File: src/rtl/perceptron_pkg.sv
// Shared constants for the perceptron compute sequencer:
// operand width, default accumulator width / timeout and FSM state codes.
package perceptron_pkg;

  localparam int DATA_W    = 8;
  localparam int ACC_W_DEF = 24;
  localparam int TIMED_DEF = 50000;

  localparam logic [1:0] ST_IDLE   = 2'd0;
  localparam logic [1:0] ST_WAIT   = 2'd1;
  localparam logic [1:0] ST_MAC    = 2'd2;
  localparam logic [1:0] ST_FINISH = 2'd3;

endpackage

File: src/rtl/perceptron_sequencer_pair_capture.sv
// Per-operand capture: holds the first valid byte seen while enabled.
// Ports: clk, rst, en, valid, data, clear -> hit (flag or capture now), held.
module pair_capture
  import perceptron_pkg::*;
(
  input  logic              clk,
  input  logic              rst,
  input  logic              en,
  input  logic              valid,
  input  logic [DATA_W-1:0] data,
  input  logic              clear,
  output logic              hit,
  output logic [DATA_W-1:0] held
);

  logic flag;

  // hit looks one edge ahead so the FSM can leave WAIT in the capture cycle
  assign hit = flag | (en & valid);

  always_ff @(posedge clk) begin
    if (rst) begin
      flag <= 1'b0;
      held <= '0;
    end else if (clear) begin
      flag <= 1'b0;
    end else if (en && valid && !flag) begin
      flag <= 1'b1;
      held <= data;
    end
  end

endmodule

File: src/rtl/perceptron_sequencer.sv
// Perceptron compute controller: pops N input/weight pairs, MACs onto bias.
// Ports: start/n_inputs/bias in, in_/wt_ read/data/valid, busy/done/fire/acc/err.
module perceptron_sequencer
  import perceptron_pkg::*;
#(
  parameter int ACC_W = ACC_W_DEF,
  parameter int TIMED = TIMED_DEF
) (
  input  logic              clk,
  input  logic              nRst,
  input  logic              start,
  input  logic [7:0]        n_inputs,
  input  logic [7:0]        bias,
  output logic              in_read,
  input  logic [7:0]        in_data,
  input  logic              in_valid,
  output logic              wt_read,
  input  logic [7:0]        wt_data,
  input  logic              wt_valid,
  output logic              busy,
  output logic              done,
  output logic              fire,
  output logic [ACC_W-1:0]  acc,
  output logic              err
);

  localparam int TW = $clog2(TIMED + 1);

  logic [1:0]        state;
  logic [7:0]        cnt;
  logic [TW-1:0]     tcnt;
  logic [ACC_W-1:0]  acc_int;

  logic              wait_en;
  logic              in_hit;
  logic              wt_hit;
  logic              both;
  logic              abort;
  logic              clear;
  logic [DATA_W-1:0] in_byte;
  logic [DATA_W-1:0] wt_byte;
  logic signed [15:0] prod;

  assign wait_en = (state == ST_WAIT);
  assign both    = in_hit & wt_hit;
  assign abort   = wait_en & ~both & (tcnt == TW'(TIMED - 1));
  assign clear   = (state == ST_MAC) | abort;
  assign prod    = $signed(in_byte) * $signed(wt_byte);

  pair_capture u_in_cap (
    .clk   (clk),
    .rst   (nRst),
    .en    (wait_en),
    .valid (in_valid),
    .data  (in_data),
    .clear (clear),
    .hit   (in_hit),
    .held  (in_byte)
  );

  pair_capture u_wt_cap (
    .clk   (clk),
    .rst   (nRst),
    .en    (wait_en),
    .valid (wt_valid),
    .data  (wt_data),
    .clear (clear),
    .hit   (wt_hit),
    .held  (wt_byte)
  );

  always_ff @(posedge clk) begin
    if (nRst) begin
      state   <= ST_IDLE;
      cnt     <= '0;
      tcnt    <= '0;
      acc_int <= '0;
      acc     <= '0;
      fire    <= 1'b0;
      busy    <= 1'b0;
      done    <= 1'b0;
      err     <= 1'b0;
      in_read <= 1'b0;
      wt_read <= 1'b0;
    end else begin
      in_read <= 1'b0;
      wt_read <= 1'b0;
      done    <= 1'b0;
      err     <= 1'b0;
      case (state)
        ST_IDLE: begin
          if (start) begin
            acc_int <= ACC_W'($signed(bias));
            busy    <= 1'b1;
            if (n_inputs != 8'd0) begin
              cnt     <= n_inputs;
              tcnt    <= '0;
              in_read <= 1'b1;
              wt_read <= 1'b1;
              state   <= ST_WAIT;
            end else begin
              state <= ST_FINISH;
            end
          end
        end
        ST_WAIT: begin
          if (both) begin
            state <= ST_MAC;
          end else if (abort) begin
            err   <= 1'b1;
            busy  <= 1'b0;
            state <= ST_IDLE;
          end else begin
            tcnt <= tcnt + 1'b1;
          end
        end
        ST_MAC: begin
          acc_int <= acc_int + ACC_W'(prod);
          cnt     <= cnt - 8'd1;
          if (cnt == 8'd1) begin
            state <= ST_FINISH;
          end else begin
            tcnt    <= '0;
            in_read <= 1'b1;
            wt_read <= 1'b1;
            state   <= ST_WAIT;
          end
        end
        default: begin
          acc   <= acc_int;
          fire  <= ~acc_int[ACC_W-1];
          done  <= 1'b1;
          busy  <= 1'b0;
          state <= ST_IDLE;
        end
      endcase
    end
  end

endmodule
File: config.mk
export PLATFORM = ihp-sg13g2
export DESIGN_NAME = perceptron_sequencer
export DESIGN_NICKNAME = d
export VERILOG_FILES = /design/src/rtl/perceptron_pkg.sv /design/src/rtl/perceptron_sequencer_pair_capture.sv /design/src/rtl/perceptron_sequencer.sv
export SDC_FILE = /design/constraint.sdc
export NUM_CORES = 1
export LEC_CHECK = 0
export ABC_AREA = 0
export BUFFER_PORTS_ARGS = -buffer_cell sg13g2_buf_2
export CORE_MARGIN = 20
export CORE_UTILIZATION = 25
export CTS_CLUSTER_DIAMETER = 50
export CTS_CLUSTER_SIZE = 8
export DETAILED_ROUTE_END_ITERATION = 8
export SLEW_MARGIN = 20
export SYNTH_ARGS = -nofsm -noshare
export SYNTH_HDL_FRONTEND = slang
export SYNTH_HIERARCHICAL = 1
export SYNTH_SLANG_ARGS = --single-unit
File: constraint.sdc
create_clock -name clk -period 5.1 [get_ports clk]
set_clock_uncertainty 0.2 [all_clocks]
set_input_delay 1.02 -clock clk [delete_from_list [all_inputs] [get_ports clk]]
set_output_delay 1.02 -clock clk [all_outputs]
set_load 0.005 [all_outputs]
==> run_summary.xml, run 1 <==
<?xml version="1.0" encoding="UTF-8"?>
<metrics>
  <group name="outcome">
    <metric name="status" unit="">complete, but fails checks</metric>
    <metric name="violations_in_the_final_reports" unit="">max-fanout violations</metric>
  </group>
  <group name="synth">
    <metric name="netlist_top_cells_area" unit="">dfrbpq_1, xnor2_1, nand2_1, o21ai_1, a21oi_1</metric>
    <metric name="synth_cell_types" unit="">36</metric>
    <metric name="synth.cells.most_frequent" unit="">nand2_1, o21ai_1, nor2_1</metric>
    <metric name="synthDominantCellAreaShare" unit="">0.2914</metric>
    <metric name="ys_seq_area_frac" unit="">0.2914</metric>
    <metric name="postSynthRegisterBits" unit="">97</metric>
    <metric name="most_used_flip_flop_cell_after_synthesis" unit="">dfrbpq_1</metric>
    <metric name="most_frequent_cell_after_synthesis" unit="">nand2_1</metric>
    <metric name="yosys_warnings" unit="">5</metric>
    <metric name="synthesized_area" unit="um2">16310</metric>
    <metric name="avgSynthCellArea" unit="um2">12.80</metric>
    <metric name="synthesis.instances" unit="">1274</metric>
    <metric name="synth_top_area_cell" unit="">dfrbpq_1</metric>
  </group>
  <group name="placed_design">
    <metric name="dp.final_hpwl" unit="mm">26.58</metric>
    <metric name="port_buffers" unit="">66</metric>
    <metric name="last_weighted_congestion_value_of_the_routability_driven_placer" unit="">0.4983</metric>
    <metric name="dpl-instance-area" unit="um2">17220</metric>
  </group>
  <group name="finish">
    <metric name="multi_input_logic_area" unit="um2">10250</metric>
    <metric name="final.fill_count" unit="">4413</metric>
    <metric name="layout.nets" unit="">1483</metric>
    <metric name="syn_to_final_growth" unit="%">11.04</metric>
    <metric name="postLayoutCellArea" unit="um2">18110</metric>
    <metric name="seq_area" unit="um2">4752</metric>
    <metric name="final_layout_size_suffix_gt1_frac" unit="">0.06511</metric>
    <metric name="diodes" unit="">0</metric>
  </group>
  <group name="timing">
    <metric name="grt_setup_unrepaired" unit="">false</metric>
    <metric name="setup_tns" unit="ns">0</metric>
    <metric name="fmax" unit="MHz">215.0</metric>
    <metric name="maxSlewHeadroom" unit="">0.8355</metric>
    <metric name="setup_violations" unit="">0</metric>
    <metric name="number_of_pins_with_negative_max_slew_slack_in_the_final_report" unit="">0</metric>
    <metric name="drv_fanout" unit="">1</metric>
    <metric name="post-route-min-period" unit="ns">4.651</metric>
    <metric name="final.period_utilization" unit="">0.9120</metric>
    <metric name="finalHoldViolCount" unit="">0</metric>
    <metric name="worstMarginPinSlew" unit="ns">0.4124</metric>
  </group>
  <group name="route">
    <metric name="drt.antenna.violating_nets" unit="">0</metric>
    <metric name="metal4WireLength" unit="um">685</metric>
    <metric name="finalWirelength" unit="mm">32.50</metric>
    <metric name="drt_first_iter_violations" unit="">426</metric>
    <metric name="vias_per_cell" unit="">5.952</metric>
    <metric name="route.layer.metal2.wl" unit="mm">17.21</metric>
    <metric name="drt_pre_antenna_iters" unit="">4</metric>
    <metric name="metal3WireLength" unit="mm">14.61</metric>
    <metric name="route.vias.total" unit="">8684</metric>
    <metric name="drt_drc_violations_left" unit="">0</metric>
    <metric name="drt-wirelength-per-cell" unit="um">22.27</metric>
  </group>
  <group name="job">
    <metric name="cap_violations" unit="">0</metric>
  </group>
  <group name="power_and_ir_drop">
    <metric name="p_leak" unit="nW">2893</metric>
    <metric name="power_density" unit="nW/um2">112.2</metric>
    <metric name="clock_power_share" unit="">0.358</metric>
    <metric name="net-switching-power" unit="mW">0.3994</metric>
    <metric name="pwr-share-comb" unit="">0.105</metric>
    <metric name="swShare" unit="">0.1966</metric>
    <metric name="irDropWorstVdd" unit="mV">3.768</metric>
    <metric name="internal_pwr_total" unit="mW">1.630</metric>
    <metric name="share_of_power_burned_in_registers" unit="">0.537</metric>
  </group>
  <group name="die">
    <metric name="die_width" unit="um">295.4</metric>
    <metric name="die_area" unit="um2">87260</metric>
    <metric name="taps" unit="">0</metric>
    <metric name="initial_cell_density_of_the_core" unit="">0.2565</metric>
    <metric name="die_y" unit="um">295.4</metric>
    <metric name="io_pins" unit="">67</metric>
    <metric name="placementRows" unit="">66</metric>
    <metric name="coreArea" unit="um2">63590</metric>
  </group>
  <group name="global_routing">
    <metric name="wire_length_of_the_first_global_routing_pass" unit="mm">52.70</metric>
    <metric name="busiest_layer" unit="">Metal2</metric>
    <metric name="grtUsagemetal4" unit="">0</metric>
    <metric name="grt_pass1_vias" unit="">8657</metric>
    <metric name="gr-usage-metal2" unit="">0.1181</metric>
    <metric name="grt_max_degree" unit="">17</metric>
    <metric name="groute.usage.overall" unit="">0.04843</metric>
    <metric name="groute.layer.metal3.usage" unit="">0.07945</metric>
    <metric name="antenna_found_initial" unit="">0</metric>
    <metric name="global_route.overflow_total" unit="">0</metric>
  </group>
  <group name="worst_hold_path">
    <metric name="worst_hold_path.num_cells" unit="">2</metric>
    <metric name="timing.hold.worst.start" unit="">acc[15]</metric>
    <metric name="min_to" unit="">acc[15]</metric>
    <metric name="min_path_type" unit="">reg -&gt; reg</metric>
  </group>
  <group name="cts">
    <metric name="cts-root-to-sink-buffers" unit="">2</metric>
    <metric name="sink_count" unit="">97</metric>
    <metric name="clockRootBuffer" unit="">buf_8</metric>
    <metric name="h-tree-depth" unit="">4</metric>
    <metric name="post_cts_hold_buffer_count" unit="">0</metric>
    <metric name="clk_transition_reported_paths" unit="ns">0.03</metric>
    <metric name="clock_tree_from_tritoncts" unit="">done</metric>
    <metric name="tritoncts.num_buffers" unit="">17</metric>
    <metric name="insertion_delay" unit="ns">0.30</metric>
    <metric name="post_cts.resized_instances" unit="">0</metric>
  </group>
  <group name="worst_setup_path">
    <metric name="timing.rr.end" unit="">acc_int[22]</metric>
    <metric name="cp_data_required_time" unit="ns">5.08</metric>
    <metric name="crit_path_max_fanout" unit="">8</metric>
    <metric name="critPathArrivalTime" unit="ns">4.64</metric>
    <metric name="type_of_the_worst_setup_path" unit="">reg -&gt; reg</metric>
    <metric name="rr_worst_depth" unit="">26</metric>
    <metric name="r2r_setup_slack" unit="ns">0.45</metric>
    <metric name="crit_path_end_kind" unit="">flip-flop</metric>
    <metric name="timing.critical_path.from_type" unit="">flip-flop</metric>
    <metric name="worstReg2RegStart" unit="">u_in_cap/held[2]</metric>
  </group>
</metrics>
[layout by cell type, fill, tap and decap left out, types with 2 or more instances in the layout]
cell	n
a21o_1	12
a21oi_1	93
a221oi_1	35
a22oi_1	32
and2_1	41
and3_1	11
buf_1	93
buf_16	16
buf_2	68
dfrbpq_1	97
inv_1	67
mux2_1	26
nand2_1	168
nand2_2	5
nand2b_1	44
nand3_1	30
nand3b_1	4
nand4_1	19
nor2_1	105
nor2b_1	50
nor3_1	31
nor3_2	2
nor4_1	13
o21ai_1	126
or2_1	21
or3_1	4
tiehi	97
xnor2_1	100
xor2_1	43
[flip-flops by register name (all words and copies together), names as in the netlist, 2 cells and up]
signal,count
acc,24
acc_int,24
tcnt,16
cnt,8
u_in_cap/held,8
u_wt_cap/held,8
state,2
[per-stage QoR]
step           power (mW)  cells  hold slack, ns  setup slack [ns]  utilization
2_1_floorplan       1.262   1368         0.07310             1.329            -
3_3_place_gp        1.307   1419         0.08938            0.5606       0.2708
3_5_place_dp        1.312   1419         0.09086            0.3698       0.2708
4_1_cts             2.044   1451          0.1003            0.3730       0.2838
5_1_grt             2.106   1459          0.1175           0.06924       0.2848
6_report            2.032   1459         0.09524            0.4489       0.2848
[cell type report]
class	count	area share
multi-input cells	1020	0.5658
flip-flops and latches	97	0.2624
repair buffers	161	0.07134
clock buffers	17	0.04138
tie cells	97	0.03888
inverters	52	0.01563
clock inverters	15	0.004509
[worst max-delay path: stages (launching register included)]
cell and delay [ns]:
dfrbpq_1 0.24, buf_1 0.19, buf_1 0.20, nand4_1 0.23, xnor2_1 0.16, xnor2_1 0.15, nor2_1 0.12, nand2b_1 0.13
a21oi_1 0.15, a221oi_1 0.17, nor2_2 0.13, nor3_1 0.08, nor4_2 0.24, xnor2_1 0.26, a221oi_1 0.12, or3_1 0.17
a21o_1 0.20, nand3_1 0.08, nand4_1 0.18, nor3_1 0.24, a21oi_2 0.07, o21ai_1 0.18, buf_1 0.17, buf_1 0.18
a221oi_1 0.11, nand2b_1 0.11, a21oi_1 0.08
[cell families after synthesis]
group / count (synthesis) / share of synthesized area
AND/OR/NAND/NOR: 552 / 0.2875
AO/OA/AOI/OAI: 299 / 0.1845
buffers and inverters: 154 / 0.07900
XOR/XNOR: 143 / 0.1273
flip-flops: 97 / 0.2914
multiplexers: 26 / 0.02893
other: 3 / 0.001335
[worst max path at each step]
stage,startpoint,endpoint
2_1_floorplan,u_in_cap/held[1],acc_int[17]
3_3_place_gp,u_in_cap/held[2],acc_int[21]
3_5_place_dp,u_in_cap/held[2],acc_int[22]
4_1_cts,u_in_cap/held[2],acc_int[22]
5_1_grt,u_in_cap/held[2],acc_int[22]
6_report,u_in_cap/held[2],acc_int[22]
[repair_timing]
| action | CTS | global route |
|---|---|---|
| setup endpoints to repair | 0 | 4 |
| setup buffers | 0 | 8 |
| endpoints found under the hold margin | 0 | 0 |
[metal layers]
layer,up-vias,share of wire
Metal4,0,0.021
Metal3,159,0.45
Metal2,3885,0.53
Metal1,4640,-
Metal5,-,0
[power groups by stage]
stage	Sequential [mW]	Combinational, mW	Clock [mW]
2_1_floorplan	1.09	0.177	0
3_3_place_gp	1.10	0.207	0
3_5_place_dp	1.10	0.211	0
4_1_cts	1.09	0.212	0.741
5_1_grt	1.09	0.240	0.772
6_report	1.09	0.214	0.727
No activity file was read; power rests on OpenSTA's default activity.
==> inputs of run 2 (changes only) <==
CELL_PAD_IN_SITES_DETAIL_PLACEMENT = 0   (was default)
CELL_PAD_IN_SITES_GLOBAL_PLACEMENT = 1   (was default)
CORE_ASPECT_RATIO = 0.5   (was default)
PLACE_DENSITY_LB_ADDON = 0.1   (was default)
==> run 2 against run 1 <==
Net effect: clock power grew 4.4%; core utilization shrank 0.20 points; register-to-register slack gained 0.02 ns; worst setup slack gained 0.016 ns; via count shrank 2.2%; cell count is the same; final area grew 0.13%; wire length grew 14%; the run still ends with max-fanout violations unresolved; non-clock buffer count is the same; total power grew 1.9%; critical path depth grew 1; count of clock-buffer cells in the layout is the same.
==> run_summary.xml, run 2 (synthesized netlist as in run 1, its figures left out) <==
<?xml version="1.0" encoding="UTF-8"?>
<metrics>
  <group name="global_routing">
    <metric name="global_route.overflow_total" unit="">0</metric>
    <metric name="antenna_found_initial" unit="">0</metric>
    <metric name="grt_pass1_vias" unit="">8832</metric>
    <metric name="wire_length_of_the_first_global_routing_pass" unit="mm">57.61</metric>
    <metric name="groute.usage.overall" unit="">0.05491</metric>
    <metric name="grt_max_degree" unit="">17</metric>
  </group>
  <group name="route">
    <metric name="drt.antenna.violating_nets" unit="">0</metric>
    <metric name="drt_drc_violations_left" unit="">0</metric>
    <metric name="drt_pre_antenna_iters" unit="">4</metric>
    <metric name="vias_per_cell" unit="">5.820</metric>
    <metric name="route.vias.total" unit="">8491</metric>
    <metric name="drt_first_iter_violations" unit="">289</metric>
    <metric name="finalWirelength" unit="mm">37.03</metric>
    <metric name="drt-wirelength-per-cell" unit="um">25.38</metric>
  </group>
  <group name="worst_setup_path">
    <metric name="timing.rr.end" unit="">acc_int[20]</metric>
    <metric name="type_of_the_worst_setup_path" unit="">reg -&gt; reg</metric>
    <metric name="critPathArrivalTime" unit="ns">4.54</metric>
    <metric name="critical-path-slowest-cell" unit="">dfrbpq_1</metric>
    <metric name="crit_path_end_kind" unit="">flip-flop</metric>
    <metric name="crit_path_max_fanout" unit="">8</metric>
    <metric name="timing.critical_path.from_type" unit="">flip-flop</metric>
    <metric name="rr_worst_depth" unit="">27</metric>
    <metric name="cp_data_required_time" unit="ns">5.00</metric>
    <metric name="r2r_setup_slack" unit="ns">0.47</metric>
    <metric name="worstReg2RegStart" unit="">u_wt_cap/held[1]</metric>
    <metric name="delay_of_the_slowest_critical_path_stage" unit="ns">0.27</metric>
  </group>
  <group name="finish">
    <metric name="biggestRegsByFlops" unit="">acc (24), acc_int (24), tcnt (16)</metric>
    <metric name="diodes" unit="">0</metric>
    <metric name="layout.nets" unit="">1483</metric>
    <metric name="final_cell_mix" unit="">nand2_1, o21ai_1, nor2_1</metric>
    <metric name="mostFrequentLayoutCell" unit="">nand2_1</metric>
    <metric name="syn_to_final_growth" unit="%">11.18</metric>
    <metric name="finish.cell_count_without_fillers" unit="">1459</metric>
    <metric name="postLayoutCellArea" unit="um2">18130</metric>
    <metric name="finalCoreUtilization" unit="">0.2827</metric>
    <metric name="final_layout_size_suffix_gt1_frac" unit="">0.06580</metric>
  </group>
  <group name="job">
    <metric name="cap_violations" unit="">0</metric>
  </group>
  <group name="timing">
    <metric name="maxSlewHeadroom" unit="">0.8052</metric>
    <metric name="final.period_utilization" unit="">0.9088</metric>
    <metric name="post-route-min-period" unit="ns">4.635</metric>
    <metric name="fmax" unit="MHz">215.8</metric>
    <metric name="worstMarginPinSlew" unit="ns">0.4883</metric>
    <metric name="number_of_pins_with_negative_max_slew_slack_in_the_final_report" unit="">0</metric>
    <metric name="drv_fanout" unit="">1</metric>
    <metric name="hold_slack" unit="ns">0.09670</metric>
    <metric name="setup_tns" unit="ns">0</metric>
    <metric name="setup_ws_post_layout" unit="ns">0.4650</metric>
    <metric name="setup_violations" unit="">0</metric>
    <metric name="finalHoldViolCount" unit="">0</metric>
    <metric name="grt_setup_unrepaired" unit="">false</metric>
  </group>
  <group name="placed_design">
    <metric name="post-place-cells" unit="">1422</metric>
    <metric name="dp.final_hpwl" unit="mm">29.88</metric>
    <metric name="dpl-instance-area" unit="um2">17240</metric>
    <metric name="last_weighted_congestion_value_of_the_routability_driven_placer" unit="">0.4593</metric>
    <metric name="port_buffers" unit="">66</metric>
    <metric name="dp_slack" unit="ns">0.4528</metric>
  </group>
  <group name="power_and_ir_drop">
    <metric name="irDropWorstVdd" unit="mV">1.281</metric>
    <metric name="power_density" unit="nW/um2">114.2</metric>
    <metric name="tot_pwr" unit="mW">2.070</metric>
    <metric name="p_leak" unit="nW">2920</metric>
  </group>
  <group name="cts">
    <metric name="post_cts.repair.setup_buffers" unit="">0</metric>
    <metric name="clockRootBuffer" unit="">buf_16</metric>
    <metric name="h-tree-depth" unit="">4</metric>
    <metric name="clock_tree_from_tritoncts" unit="">done</metric>
    <metric name="tritoncts.num_buffers" unit="">17</metric>
    <metric name="post_cts_hold_buffer_count" unit="">0</metric>
    <metric name="cts-root-to-sink-buffers" unit="">2</metric>
    <metric name="clk_transition_reported_paths" unit="ns">0.03</metric>
    <metric name="post_cts.resized_instances" unit="">0</metric>
    <metric name="sink_count" unit="">97</metric>
    <metric name="insertion_delay" unit="ns">0.23</metric>
  </group>
  <group name="worst_hold_path">
    <metric name="timing.hold.worst.start" unit="">acc[22]</metric>
    <metric name="min_path_type" unit="">reg -&gt; reg</metric>
    <metric name="min_to" unit="">acc[22]</metric>
    <metric name="worst_hold_path.num_cells" unit="">2</metric>
  </group>
  <group name="die">
    <metric name="placementRows" unit="">47</metric>
    <metric name="die_width" unit="um">401.2</metric>
    <metric name="initial_cell_density_of_the_core" unit="">0.2543</metric>
    <metric name="coreArea" unit="um2">64130</metric>
    <metric name="taps" unit="">0</metric>
    <metric name="die_area" unit="um2">88500</metric>
    <metric name="io_pins" unit="">67</metric>
    <metric name="die_y" unit="um">220.6</metric>
  </group>
  <group name="outcome">
    <metric name="violations_in_the_final_reports" unit="">max-fanout violations</metric>
    <metric name="status" unit="">complete, but fails checks</metric>
  </group>
</metrics>
## run 2: changes by cell type in the layout (fill, tap and decap cells not counted)
cell / previous run / this run
buf_1: 93 / 92
buf_16: 16 / 17
buf_2: 68 / 69
buf_8: 1 / 0
## run 2: metal layers
metal   routed length, um  track usage  part of all wire  up-vias
Metal5                  0            0                 0        -
Metal4                423    0.0004349             0.011        0
Metal3              16890      0.09360              0.46       69
Metal2              19720       0.1292              0.53     3799
Metal1                  -            -                 -     4623
## run 2: worst max path at each step
stage                     startpoint           to  slack [ns]  cells after the start
finish              u_wt_cap/held[1]  acc_int[20]        0.47                     27
CTS                 u_wt_cap/held[1]  acc_int[20]        0.48                     26
global placement    u_wt_cap/held[1]  acc_int[21]        0.44                     26
floorplan           u_in_cap/held[1]  acc_int[17]        1.33                     27
detailed placement  u_wt_cap/held[1]  acc_int[20]        0.45                     26
global route        u_in_cap/held[3]  acc_int[20]        0.03                     25
## run 2: area by class of cell
cell class                      count  area [um2]
Tie cell                           97       704.0
Fill cell                        4487       46000
Clock buffer                       17       771.1
Multi-Input combinational cell   1020       10250
Timing Repair Buffer              161        1294
Inverter                           52       283.0
Sequential cell                    97        4752
Clock inverter                     15       81.65
## run 2: report_power, final
| part | switching [mW] | total, mW | internal [mW] |
|---|---|---|---|
| Clock | 0.266 | 0.759 | 0.490 |
| Combinational | 0.134 | 0.219 | 0.0845 |
| Sequential | 0.0243 | 1.09 | 1.07 |
| Total | 0.425 | 2.07 | 1.64 |
## run 2: critical path: cells and delay by family, from the launching register on
kind | cells | cell delay [ns]
and+or+nand+nor | 8 | 1.19
AOI/OAI and AO/OA | 8 | 1.00
xor gates and xnor gates | 6 | 0.99
buffers and inverters | 5 | 0.86
DFF | 1 | 0.27
==> inputs of run 3 (changes only) <==
SYNTH_HIERARCHICAL = default   (was 1)
==> run 3 against run 2 <==
Net effect: the flow still finishes with violations (max-fanout violations); first-iteration DRC count increased by 13%; critical path depth decreased by 2; sequential power about the same.
==> run_summary.xml, run 3 <==
<?xml version="1.0" encoding="UTF-8"?>
<metrics>
  <group name="worst_setup_path">
    <metric name="crit_path_end_kind" unit="">flip-flop</metric>
    <metric name="r2r_setup_slack" unit="ns">0.49</metric>
    <metric name="cp_data_required_time" unit="ns">5.00</metric>
    <metric name="crit_path_max_fanout" unit="">8</metric>
    <metric name="worstReg2RegStart" unit="">u_wt_cap.held[1]</metric>
    <metric name="type_of_the_worst_setup_path" unit="">reg -&gt; reg</metric>
    <metric name="timing.rr.end" unit="">acc_int[22]</metric>
    <metric name="timing.critical_path.from_type" unit="">flip-flop</metric>
    <metric name="critPathArrivalTime" unit="ns">4.50</metric>
    <metric name="rr_worst_depth" unit="">25</metric>
  </group>
  <group name="finish">
    <metric name="syn_to_final_growth" unit="%">9.963</metric>
    <metric name="layout.nets" unit="">1531</metric>
    <metric name="diodes" unit="">0</metric>
    <metric name="final_cell_mix" unit="">nand2_1, nor2_1, o21ai_1</metric>
    <metric name="postLayoutCellArea" unit="um2">18740</metric>
    <metric name="biggestRegsByFlops" unit="">acc (24), acc_int (24), tcnt (16)</metric>
    <metric name="finish.cell_count_without_fillers" unit="">1507</metric>
    <metric name="final.fill_count" unit="">4743</metric>
    <metric name="finalCoreUtilization" unit="">0.2799</metric>
    <metric name="mostFrequentLayoutCell" unit="">nand2_1</metric>
    <metric name="final_layout_size_suffix_gt1_frac" unit="">0.07366</metric>
  </group>
  <group name="timing">
    <metric name="grt_setup_unrepaired" unit="">false</metric>
    <metric name="drv_fanout" unit="">1</metric>
    <metric name="final.period_utilization" unit="">0.9031</metric>
    <metric name="setup_violations" unit="">0</metric>
    <metric name="number_of_pins_with_negative_max_slew_slack_in_the_final_report" unit="">0</metric>
    <metric name="maxSlewHeadroom" unit="">0.7173</metric>
    <metric name="hold_slack" unit="ns">0.09564</metric>
    <metric name="setup_ws_post_layout" unit="ns">0.4942</metric>
    <metric name="setup_tns" unit="ns">0</metric>
    <metric name="fmax" unit="MHz">217.1</metric>
    <metric name="worstMarginPinSlew" unit="ns">0.7089</metric>
    <metric name="post-route-min-period" unit="ns">4.606</metric>
    <metric name="finalHoldViolCount" unit="">0</metric>
  </group>
  <group name="route">
    <metric name="vias_per_cell" unit="">5.979</metric>
    <metric name="metal3WireLength" unit="mm">18.29</metric>
    <metric name="drt_pre_antenna_iters" unit="">4</metric>
    <metric name="drt-wirelength-per-cell" unit="um">25.82</metric>
    <metric name="finalWirelength" unit="mm">38.91</metric>
    <metric name="drt.antenna.violating_nets" unit="">0</metric>
    <metric name="metal4WireLength" unit="um">339</metric>
    <metric name="drt_drc_violations_left" unit="">0</metric>
    <metric name="drt_first_iter_violations" unit="">326</metric>
    <metric name="route.vias.total" unit="">9011</metric>
    <metric name="route.layer.metal2.wl" unit="mm">20.28</metric>
  </group>
  <group name="die">
    <metric name="die_area" unit="um2">91940</metric>
    <metric name="placementRows" unit="">48</metric>
    <metric name="taps" unit="">0</metric>
    <metric name="die_y" unit="um">224.6</metric>
    <metric name="initial_cell_density_of_the_core" unit="">0.2545</metric>
    <metric name="die_width" unit="um">409.3</metric>
    <metric name="coreArea" unit="um2">66970</metric>
    <metric name="io_pins" unit="">67</metric>
  </group>
  <group name="power_and_ir_drop">
    <metric name="pwr-share-comb" unit="">0.139</metric>
    <metric name="share_of_power_burned_in_registers" unit="">0.515</metric>
    <metric name="p_leak" unit="nW">3055</metric>
    <metric name="net-switching-power" unit="mW">0.4779</metric>
    <metric name="irDropWorstVdd" unit="mV">2.085</metric>
    <metric name="clock_power_share" unit="">0.346</metric>
    <metric name="internal_pwr_total" unit="mW">1.695</metric>
    <metric name="tot_pwr" unit="mW">2.176</metric>
    <metric name="power_density" unit="nW/um2">116.1</metric>
    <metric name="swShare" unit="">0.2196</metric>
  </group>
  <group name="synth">
    <metric name="postSynthRegisterBits" unit="">97</metric>
    <metric name="yosys_warnings" unit="">1</metric>
    <metric name="most_used_flip_flop_cell_after_synthesis" unit="">dfrbpq_1</metric>
    <metric name="most_frequent_cell_after_synthesis" unit="">nand2_1</metric>
    <metric name="synth.cells.most_frequent" unit="">nand2_1, nor2_1, o21ai_1</metric>
    <metric name="synth_top_area_cell" unit="">dfrbpq_1</metric>
    <metric name="ys_seq_area_frac" unit="">0.2788</metric>
    <metric name="avgSynthCellArea" unit="um2">12.88</metric>
    <metric name="synthDominantCellAreaShare" unit="">0.2788</metric>
    <metric name="netlist_top_cells_area" unit="">dfrbpq_1, xnor2_1, nand2_1, o21ai_1, nor2_1</metric>
    <metric name="synthesized_area" unit="um2">17050</metric>
    <metric name="synthesis.instances" unit="">1323</metric>
    <metric name="synth_cell_types" unit="">39</metric>
  </group>
  <group name="worst_hold_path">
    <metric name="min_to" unit="">acc[11]</metric>
    <metric name="worst_hold_path.num_cells" unit="">2</metric>
    <metric name="min_path_type" unit="">reg -&gt; reg</metric>
    <metric name="timing.hold.worst.start" unit="">acc[11]</metric>
  </group>
  <group name="outcome">
    <metric name="status" unit="">complete, but fails checks</metric>
    <metric name="violations_in_the_final_reports" unit="">max-fanout violations</metric>
  </group>
  <group name="cts">
    <metric name="clock_tree_from_tritoncts" unit="">done</metric>
    <metric name="insertion_delay" unit="ns">0.23</metric>
    <metric name="clockRootBuffer" unit="">buf_16</metric>
    <metric name="sink_count" unit="">97</metric>
    <metric name="h-tree-depth" unit="">4</metric>
    <metric name="clk_transition_reported_paths" unit="ns">0.03</metric>
    <metric name="tritoncts.num_buffers" unit="">17</metric>
    <metric name="cts-root-to-sink-buffers" unit="">2</metric>
  </group>
  <group name="placed_design">
    <metric name="port_buffers" unit="">66</metric>
    <metric name="dp_slack" unit="ns">0.3834</metric>
    <metric name="dpl-instance-area" unit="um2">17830</metric>
    <metric name="dp.final_hpwl" unit="mm">31.78</metric>
    <metric name="last_weighted_congestion_value_of_the_routability_driven_placer" unit="">0.4572</metric>
    <metric name="post-place-cells" unit="">1467</metric>
  </group>
  <group name="global_routing">
    <metric name="global_route.overflow_total" unit="">0</metric>
    <metric name="antenna_found_initial" unit="">0</metric>
    <metric name="groute.usage.overall" unit="">0.05482</metric>
    <metric name="grt_max_degree" unit="">17</metric>
    <metric name="wire_length_of_the_first_global_routing_pass" unit="mm">60.64</metric>
    <metric name="grt_pass1_vias" unit="">9357</metric>
  </group>
  <group name="job">
    <metric name="cap_violations" unit="">0</metric>
  </group>
</metrics>
-- run 3: cell count changes after synthesis, moves of 7 or more --
cell and delta:
nor2_1 +32, nand3_1 +12, xnor2_1 +9, a21o_1 +10, and2_1 +9, nand2b_1 -17, a221oi_1 -7, o21ai_1 -12
nor2b_1 -30, a21oi_1 +14, nor3_1 -10
-- run 3: power groups by stage --
stage | sequential (mW) | clock [mW] | combinational (mW)
after floorplan | 1.11 | 0 | 0.247
after CTS | 1.12 | 0.780 | 0.304
final | 1.12 | 0.753 | 0.303
after detailed placement | 1.13 | 0 | 0.302
after global placement | 1.13 | 0 | 0.304
after global routing | 1.13 | 0.814 | 0.341
-- run 3: critical path: stages (launching register included) --
cell	delay [ns]
dfrbpq_1	0.24
buf_1	0.20
buf_1	0.20
buf_1	0.17
nor2_1	0.13
nor2_2	0.16
xnor2_1	0.31
xor2_1	0.20
nand3_1	0.16
nand2_1	0.13
xnor2_1	0.24
a21oi_1	0.12
o21ai_1	0.08
buf_1	0.12
and2_1	0.10
a221oi_1	0.10
nor4_1	0.20
xnor2_1	0.20
nand3_1	0.14
a21oi_2	0.13
nand2_1	0.11
a21oi_2	0.20
nor2_2	0.16
or4_1	0.22
a221oi_1	0.17
nor4_2	0.08
-- run 3: layout make-up --
type | count | area [um2] | area share
multi-input combinational | 1065 | 10830 | 0.5778
sequential | 97 | 4752 | 0.2535
timing repair buffer | 165 | 1325 | 0.07066
clock buffer | 17 | 771.1 | 0.04114
tie | 97 | 704.0 | 0.03756
inverter | 51 | 281.2 | 0.01500
clock inverter | 15 | 81.65 | 0.004356
-- run 3: cells by family after synthesis --
kind of cell              after synthesis  share of synthesized area
and+or+nand+nor                       577                     0.2940
DFF                                    97                     0.2788
muxes                                  30                    0.03193
AOI/OAI and AO/OA                     310                     0.1833
xor gates and xnor gates              148                     0.1260
other                                   1                  0.0004258
buffers and inverters                 160                    0.08548
-- run 3: worst max path at each step --
stage	startpoint	to	slack, ns	cells past startpoint
floorplan	u_wt_cap.held[3]	acc_int[22]	1.30	25
global placement	u_in_cap.held[4]	acc_int[22]	0.43	24
detailed placement	u_in_cap.held[4]	acc_int[22]	0.38	24
CTS	u_in_cap.held[4]	acc_int[22]	0.39	24
global route	u_wt_cap.held[1]	acc_int[18]	0.05	24
finish	u_wt_cap.held[1]	acc_int[22]	0.49	25
-- run 3: repair_timing --
action,in CTS,in global routing
setup buffers,0,8
endpoints found under the hold margin,0,0
setup endpoints to repair,0,5
resized for setup,0,0
hold buffers,0,0
-- run 3: routing by layer --
layer	vias up	GRT usage	part of all wire
Metal5	-	0	0
Metal4	0	0	0.0087
Metal3	106	0.09752	0.47
Metal2	4088	0.1240	0.52
Metal1	4817	-	-
